$ cat config.mk
export PLATFORM = asap7
export DESIGN_NAME = meas_window_ctrl
export DESIGN_NICKNAME = d
export VERILOG_FILES = /design/src/rtl/meas_window_ctrl.sv
export SDC_FILE = /design/constraint.sdc
export NUM_CORES = 1
export LEC_CHECK = 0
export BUFFER_PORTS_ARGS = -buffer_cell BUFx2_ASAP7_75t_R
export CAP_MARGIN = 20
export CORE_MARGIN = 2.5
export CORE_UTILIZATION = 50
export CORNER = TC
export DETAILED_ROUTE_END_ITERATION = 10
export GPL_ROUTABILITY_DRIVEN = 0
export PLACE_DENSITY_LB_ADDON = 0.05
export SLEW_MARGIN = 20
export SYNTH_ARGS = -nofsm -noshare
export SYNTH_HDL_FRONTEND = slang
export SYNTH_SLANG_ARGS = --single-unit
$ cat constraint.sdc
# times in ps, capacitances in fF
create_clock -name clk -period 380 [get_ports clk]
set_input_delay 38 -clock clk [delete_from_list [all_inputs] [get_ports clk]]
set_output_delay 38 -clock clk [all_outputs]
set_load 5 [all_outputs]
$ cat src/rtl/meas_window_ctrl.sv
// ---------------------------------------------------------------------------
// meas_window_ctrl
//   Sequences an external up_counter as a gated event counter. A start request
//   clears the counter, then gates it with the event strobe for exactly
//   WINDOW_LEN clock cycles. After that the count and a sticky wrap flag are
//   latched into a result register, which is offered on a valid/ready port.
//
//   Optional feature macro: MEAS_CONTINUOUS_EN
//     defined   - after a result handshake the next window starts immediately
//     undefined - after a result handshake the block returns to IDLE
//
// Ports
//   clk        in   rising-edge clock
//   rst_n      in   asynchronous active-low reset
//   start      in   measurement request, only looked at in IDLE
//   abort      in   cancel the measurement in progress (beats start/res_ready)
//   event_i    in   synchronous single-cycle event strobe
//   cnt_i      in   current value of the external counter
//   cnt_clk_en out  clock enable for the external counter
//   cnt_clear  out  synchronous clear for the external counter
//   res_valid  out  res_data / res_ovf hold a result
//   res_ready  in   consumer accepts the result
//   res_data   out  latched event count
//   res_ovf    out  counter wrapped at least once during the window
//   busy       out  FSM is not in IDLE
// ---------------------------------------------------------------------------
module meas_window_ctrl #(
    parameter int CNT_W      = 16,
    parameter int WIN_W      = 24,
    parameter int WINDOW_LEN = 1_000_000
) (
    input  logic             clk,
    input  logic             rst_n,
    input  logic             start,
    input  logic             abort,
    input  logic             event_i,
    input  logic [CNT_W-1:0] cnt_i,
    output logic             cnt_clk_en,
    output logic             cnt_clear,
    output logic             res_valid,
    input  logic             res_ready,
    output logic [CNT_W-1:0] res_data,
    output logic             res_ovf,
    output logic             busy
);

    localparam longint WIN_MAX = (64'sd1 <<< WIN_W) - 64'sd1;

    // Reject a window length that cannot be counted by the timer.
    if ((WINDOW_LEN < 2) || (longint'(WINDOW_LEN) > WIN_MAX)) begin : g_bad_window
        $error("meas_window_ctrl: WINDOW_LEN out of range 2..2**WIN_W-1");
    end

    // Timer counts WINDOW_LEN-1 down to 0, giving WINDOW_LEN GATE cycles.
    localparam logic [WIN_W-1:0] WIN_LOAD = WIN_W'(WINDOW_LEN - 1);
    localparam logic [WIN_W-1:0] WIN_ZERO = {WIN_W{1'b0}};
    localparam logic [WIN_W-1:0] WIN_ONE  = {{(WIN_W-1){1'b0}}, 1'b1};

    typedef enum logic [2:0] {
        S_IDLE  = 3'd0,
        S_CLEAR = 3'd1,
        S_GATE  = 3'd2,
        S_LATCH = 3'd3,
        S_HOLD  = 3'd4
    } state_t;

    state_t           state_r;
    state_t           next_state_s;
    logic [WIN_W-1:0] timer_r;
    logic             sticky_r;
    logic             res_valid_r;
    logic [CNT_W-1:0] res_data_r;
    logic             res_ovf_r;
    logic             cnt_clk_en_s;
    logic             cnt_clear_s;
    logic             abort_hit_s;

    // Abort only has an effect once a measurement is under way.
    assign abort_hit_s = abort && (state_r != S_IDLE);

    // State register.
    always_ff @(posedge clk or negedge rst_n) begin
        if (!rst_n) begin
            state_r <= S_IDLE;
        end else begin
            state_r <= next_state_s;
        end
    end

    // Next-state decode; abort has priority over every other request.
    always_comb begin
        next_state_s = state_r;
        if (abort_hit_s) begin
            next_state_s = S_IDLE;
        end else begin
            case (state_r)
                S_IDLE: begin
                    if (start && !abort) begin
                        next_state_s = S_CLEAR;
                    end else begin
                        next_state_s = S_IDLE;
                    end
                end
                S_CLEAR: next_state_s = S_GATE;
                S_GATE: begin
                    if (timer_r == WIN_ZERO) begin
                        next_state_s = S_LATCH;
                    end else begin
                        next_state_s = S_GATE;
                    end
                end
                S_LATCH: next_state_s = S_HOLD;
                S_HOLD: begin
                    if (res_ready) begin
`ifdef MEAS_CONTINUOUS_EN
                        next_state_s = S_CLEAR;
`else
                        next_state_s = S_IDLE;
`endif
                    end else begin
                        next_state_s = S_HOLD;
                    end
                end
                default: next_state_s = S_IDLE;
            endcase
        end
    end

    // Counter control decode; the counter honours clear only while enabled.
    always_comb begin
        cnt_clk_en_s = 1'b0;
        cnt_clear_s  = 1'b0;
        case (state_r)
            S_CLEAR: begin
                cnt_clk_en_s = 1'b1;
                cnt_clear_s  = 1'b1;
            end
            S_GATE: begin
                cnt_clk_en_s = event_i;
                cnt_clear_s  = 1'b0;
            end
            default: begin
                cnt_clk_en_s = 1'b0;
                cnt_clear_s  = 1'b0;
            end
        endcase
    end

    // Window timer and sticky wrap flag.
    always_ff @(posedge clk or negedge rst_n) begin
        if (!rst_n) begin
            timer_r  <= WIN_ZERO;
            sticky_r <= 1'b0;
        end else begin
            case (state_r)
                S_CLEAR: begin
                    timer_r  <= WIN_LOAD;
                    sticky_r <= 1'b0;
                end
                S_GATE: begin
                    if (timer_r != WIN_ZERO) begin
                        timer_r <= timer_r - WIN_ONE;
                    end
                    // An event seen while the counter is all ones wraps it to zero.
                    if (event_i && (&cnt_i)) begin
                        sticky_r <= 1'b1;
                    end
                end
                default: begin
                    timer_r  <= timer_r;
                    sticky_r <= sticky_r;
                end
            endcase
        end
    end

    // Result register and valid flag; abort drops valid but keeps old data.
    always_ff @(posedge clk or negedge rst_n) begin
        if (!rst_n) begin
            res_valid_r <= 1'b0;
            res_data_r  <= {CNT_W{1'b0}};
            res_ovf_r   <= 1'b0;
        end else if (abort_hit_s) begin
            res_valid_r <= 1'b0;
        end else if (state_r == S_LATCH) begin
            res_valid_r <= 1'b1;
            res_data_r  <= cnt_i;
            res_ovf_r   <= sticky_r;
        end else if ((state_r == S_HOLD) && res_ready) begin
            res_valid_r <= 1'b0;
        end
    end

    assign cnt_clk_en = cnt_clk_en_s;
    assign cnt_clear  = cnt_clear_s;
    assign res_valid  = res_valid_r;
    assign res_data   = res_data_r;
    assign res_ovf    = res_ovf_r;
    assign busy       = (state_r != S_IDLE);

endmodule

==> results_dict.tcl, run 1 <==
set metrics [dict create \
    cts_tree "built" \
    cts.path.max_buffers 2 \
    wl_per_cell_um 1.76 \
    powerDensity_nw_per_um2 11300 \
    grt_pass1_wl_mm 1.19 \
    worst-setup-path-type "flip-flop to output port" \
    async_reset_ff_share_pct 100 \
    synth_xor_area_share_pct 1.26 \
    power.total_uw 510 \
    path_max_fanout 8 \
    overflow 0 \
    utilization_pct 62.0 \
    grt_pass1_vias 2403 \
    whs_endpoint "state_r[0]" \
    synth_compound_area_share_pct 18.6 \
    vias 2609 \
    grt_max_degree 47 \
    rr_worst_depth 5 \
    syn_area_um2 38.2 \
    critPathCaptureType "output port" \
    rows 31 \
    clock_latency_ps 58 \
    min_path_type "input port to flip-flop" \
    fmax_ghz 2.91 \
    final_antenna_net_count 0 \
    numClockSinks 46 \
    path_clk_slew_ps 45 \
    syn_inst 268 \
    crit_path_start_kind "flip-flop" \
    ys_seq_area_share_pct 45.6 \
    rr_startpoint "state_r[0]" \
    cts-root-buf "BUFx2" \
    die-area_um2 189 \
    fin_cells 418 \
    start_util_pct 52.6 \
    worstPathRequired_ps 342 \
    first_pass_iters 3 \
    cap_viol_max_count 0 \
    drtIter0Drc 81 \
    drc 0 \
    min_path_cells 4 \
    max_slew_margin_pct 39.4 \
    core-area_um2 72.8 \
    port_buffers 42 \
    area_growth_pct 18.0 \
    synth_comb_area_leader "simple AND/OR/NAND/NOR gates" \
    yosysWarnings 1 \
    track_usage_pct 4.74 \
    setup-violations-final 0 \
    boundaryPins 43 \
    routed_wl_um 735 \
    cts.repair.resized 0 \
    tightestPinTransition_ps 194 \
    synth.area.top_cells "DFFASRHQNx1 (46%), AO21x1 (8.2%), AND2x2 (5.7%)" \
    cellLeakagePower_uw 0.0325 \
    slew_viol_final 0 \
    ys_types 32 \
    max-vdd-ir-drop_mv 2.65 \
    avgSynthCellArea_um2 0.143 \
    synth-simple-area-share_pct 27.1 \
    synth_top_flop_cell "DFFASRHQNx1" \
    hp-start "start" \
    placed_cells 408 \
    cts_hold_buf 2 \
    antenna-diode-count 0 \
    status "finished clean" \
    reg2reg_slack_ps 58 \
    arrival_ps 306 \
    tns_ps 0 \
    worst_slack_ps 36.3 \
    post-route-period-util_pct 90.5 \
    htree_levels 2 \
    rsz0062_at_grt "false" \
    fill_cells 419 \
    drive_above_1_share_pct 29.5 \
    fin_nets 377 \
    via_per_inst 6.24 \
    reg2reg_to "timer_r[21]" \
    place_ws_ps 70.3 \
    hpwl_um 572 \
    cts_setup_buffers 0 \
    yosys.area.top_type_share_pct 45.6 \
    synth_top_area_cell "DFFASRHQNx1" \
    min_period_ps 344 \
    cts_buffers 5 \
    die_h_um 13.7 \
    die_x_um 13.7 \
    synth-seq-cells 46 \
    fin_worst_skew_ps 6.52 \
    finalHoldViolCount 0 \
    synth_fa_ha_area_share_pct 0 \
]
cell families (layout without fill, tap and decap cells):
| kind of cell | after synthesis | after routing |
|---|---|---|
| AND/OR/NAND/NOR | 101 | 101 |
| AO/OA/AOI/OAI | 68 | 68 |
| buffers and inverters | 49 | 92 |
| flip-flops | 46 | 46 |
| XOR/XNOR | 3 | 3 |
| other | 1 | 46 |
through the flow:
step	instance area, µm²	hold WS, ps
after floorplan	40.2	16.8
after global placement	44.2	65.1
after detailed placement	44.2	64.8
after CTS	45.1	4.29
after global routing	45.1	2.53
final	45.1	4.34
registers in the layout, indices dropped and copies added (netlist names):
register and flops:
res_data 16, res_ovf 1, res_valid 1, state_r 3, sticky_r 1, timer_r 24
worst max-delay path by stage:
| stage | start | endpoint | cells after the start |
|---|---|---|---|
| after floorplan | state_r[2] | cnt_clk_en | 6 |
| after global routing | state_r[1] | cnt_clk_en | 5 |
| after CTS | state_r[1] | cnt_clk_en | 5 |
| after detailed placement | timer_r[0] | timer_r[21] | 5 |
| after global placement | state_r[0] | timer_r[21] | 5 |
| final | state_r[1] | cnt_clk_en | 5 |
synthesized netlist by cell type, types with 3 or more instances:
library cell and number:
DFFASRHQNx1 46, AO21x1 36, INVx1 36, AND2x2 25, NAND2x1 16, AND3x1 14
AND4x1 13, AOI21x1 11, OR3x1 9, OA21x2 8, BUFx2 6, OR4x1 6
OAI21x1 5, AND5x1 4, BUFx3 4, NOR2x1 4, BUFx6f 3, NAND3x1 3
cell usage in the layout (no fill, tap or decap), types with 3 or more instances in the layout:
cell,Yosys,layout
AOI21x1,11,11
DFFASRHQNx1,46,46
AND4x1,13,13
BUFx3,4,4
AND3x1,14,14
BUFx2,6,49
AND2x2,25,25
OAI21x1,5,5
INVx1,36,36
TIEHIx1,1,46
NOR2x1,4,4
OR3x1,9,9
AO21x1,36,36
AND5x1,4,4
NAND2x1,16,16
OR4x1,6,6
NAND3x1,3,3
OA21x2,8,8
report_power, final:
part	switching, µW	internal (µW)
clock network	49.0	27.6
registers	24.9	175
logic	145	88.4
total	219	291
layer usage:
layer	wire length [µm]	global-route usage (%)	part of all wire, %	vias up
M1	-	-	-	1040
M2	282	10.3	38	1408
M3	342	8.65	47	124
M4	62	2.08	8.4	37
M5	47	2.27	6.4	0
M6	0	0	0	0
M7	0	0	0	-
worst max-delay path: stages, from the launching register on:
cell and delay [ps]:
DFFASRHQNx1 90, INVx1 28, OR3x1 36, INVx1 37
AO21x1 26, BUFx2 27
cell type report:
| type | count | area [µm²] | share of cell area, % |
|---|---|---|---|
| inverter | 36 | 1.57 | 3.49 |
| multi-input combinational | 172 | 18.0 | 39.8 |
| sequential | 46 | 17.4 | 38.7 |
| clock inverter | 2 | 0.190 | 0.420 |
| tie | 46 | 2.01 | 4.46 |
| tap | 62 | 1.81 | 4.01 |
| clock buffer | 6 | 0.569 | 1.26 |
| timing repair buffer | 48 | 3.56 | 7.89 |
Power figures use the tool's default switching activity.
==> run 2, diff against run 1 <==
--- a/config.mk
+++ b/config.mk
@@ -7,8 +7,11 @@
 export LEC_CHECK = 0
 export BUFFER_PORTS_ARGS = -buffer_cell BUFx2_ASAP7_75t_R
 export CAP_MARGIN = 20
+export CELL_PAD_IN_SITES_DETAIL_PLACEMENT = 2
+export CELL_PAD_IN_SITES_GLOBAL_PLACEMENT = 2
+export CORE_ASPECT_RATIO = 0.8
 export CORE_MARGIN = 2.5
-export CORE_UTILIZATION = 50
+export CORE_UTILIZATION = 39
 export CORNER = TC
 export DETAILED_ROUTE_END_ITERATION = 10
 export GPL_ROUTABILITY_DRIVEN = 0
==> run 2 against run 1 <==
Compared with the run above:
- largest power group unchanged
- fmax decreased by 2.1%
- non-clock buffer count shrank 3
- flip-flop and latch count unchanged
- clock skew decreased by 2.4 ps
- highest routed layer unchanged
- critical path type unchanged
- wire length is 24% higher
- hold slack worse by 1.0 ps
- critical path depth unchanged
- die area grew 18%
- sequential power hardly changed
- core utilization fell by 15 points
==> results_dict.tcl, run 2 (same netlist as run 1, synthesis figures left out) <==
set metrics [dict create \
    fmax_ghz 2.85 \
    critPathCaptureType "output port" \
    max_slew_margin_pct 33.2 \
    powerDensity_nw_per_um2 11500 \
    largest_reg_flops 24 \
    worst-setup-path-type "flip-flop to output port" \
    p_int_uw 297 \
    die_x_um 16.1 \
    vias 2734 \
    numClockSinks 46 \
    fill_cells 640 \
    path_max_fanout 9 \
    min_period_ps 351 \
    grt_pass1_wl_mm 1.44 \
    die_h_um 13.9 \
    tns_ps 0 \
    cts.path.max_buffers 2 \
    status "finished clean" \
    grt_max_degree 47 \
    setup-violations-final 0 \
    first_pass_iters 4 \
    rows 32 \
    cts.repair.resized 0 \
    path_clk_slew_ps 25 \
    worstPathRequired_ps 342 \
    fin_nets 374 \
    top_register "timer_r" \
    cts_hold_buf 0 \
    cts-root-buf "BUFx4" \
    start_util_pct 40.2 \
    die-area_um2 223 \
    max-vdd-ir-drop_mv 4.20 \
    area_growth_pct 17.3 \
    seqPwrFrac_pct 39.3 \
    cts_tree "built" \
    routed_wl_um 911 \
    drtIter0Drc 71 \
    drc 0 \
    fin_worst_skew_ps 4.12 \
    overflow 0 \
    arrival_ps 313 \
    tightestPinTransition_ps 214 \
    power_frac_comb_pct 46.0 \
    p_sw_share_pct 42.3 \
    htree_levels 2 \
    cts_buffers 5 \
    post-route-period-util_pct 92.4 \
    grt_pass1_vias 2604 \
    antenna-diode-count 0 \
    port_buffers 42 \
    min_path_type "input port to flip-flop" \
    core-area_um2 95.2 \
    hpwl_um 709 \
    cts_setup_buffers 0 \
    final_antenna_net_count 0 \
    most-common-layout-cells "DFFASRHQNx1 (46), TIEHIx1 (46), BUFx2 (42), INVx1 (36), AO21x1 (36)" \
    via_per_inst 6.59 \
    cap_viol_max_count 0 \
    wl_per_cell_um 2.20 \
    crit_path_start_kind "flip-flop" \
    clock_latency_ps 57 \
    track_usage_pct 5.01 \
    slew_viol_final 0 \
    finalHoldViolCount 0 \
    clkPwrFrac_pct 14.7 \
    utilization_pct 47.1 \
    p_sw_uw 218 \
    cellLeakagePower_uw 0.0320 \
    rsz0062_at_grt "false" \
    drive_above_1_share_pct 28.5 \
    boundaryPins 43 \
]
==> run 2: changes by cell type in the layout (fill, tap and decap cells not counted), sizes merged <==
cell,change
INV,-2
BUF,-3
==> run 2: path summary, 6_finish.rpt <==
| check | startpoint | to | slack (ps) | cells after the start |
|---|---|---|---|---|
| worst max-delay path | state_r[1] | cnt_clk_en | 29 | 5 |
| worst min-delay path | abort | res_valid | 3 | 2 |
| worst max register to register | timer_r[1] | timer_r[9] | 46 | 6 |
| worst min register to register | res_valid | res_valid | 65 | 1 |
| max in group asynchronous | rst_n | res_data[5] | 316 | 1 |
| min in group asynchronous | rst_n | timer_r[20] | 15 | 1 |
==> run 2: final cells by class <==
class	instances	area [µm²]	share of cell area (%)
Clock buffer	6	0.685	1.53
Inverter	36	1.57	3.51
Multi-Input combinational cell	172	18.0	40.0
Sequential cell	46	17.4	38.9
Tap cell	64	1.87	4.16
Tie cell	46	2.01	4.48
Timing Repair Buffer	45	3.32	7.41
==> run 2: power by group through the flow <==
stage	Clock, µW	Combinational (µW)	Sequential (µW)
finish	75.9	237	202
global route	82.0	249	205
CTS	78.0	240	203
detailed placement	0	239	207
global placement	0	237	205
floorplan	0	182	201
==> run 2: stage by stage <==
| step | worst slack (ps) | instance area, µm² | hold slack, ps | cells | power [µW] |
|---|---|---|---|---|---|
| after floorplan | 69.3 | 40.2 | 16.8 | 313 | 383 |
| after global placement | 55.8 | 44.2 | 65.9 | 409 | 442 |
| after detailed placement | 48.6 | 44.2 | 66.6 | 409 | 446 |
| after CTS | 28.8 | 44.9 | 2.73 | 415 | 521 |
| after global routing | 17.0 | 44.9 | 1.48 | 415 | 536 |
| final | 28.8 | 44.9 | 3.34 | 415 | 515 |
==> run 2: worst max-delay path: stages, from the launching register on <==
cell         delay (ps)
DFFASRHQNx1          86
INVx1                29
OR3x1                38
INVx1                45
AO21x1               29
BUFx2                28
==> run 2: routing by layer <==
layer	track usage [%]	routed length (µm)	share of wire (%)	vias up
M3	9.83	446	49	105
M6	0	0	0	0
M7	0	0	0	-
M4	1.70	51	5.6	37
M5	1.44	34	3.7	0
M1	-	-	-	1032
M2	11.4	379	42	1560
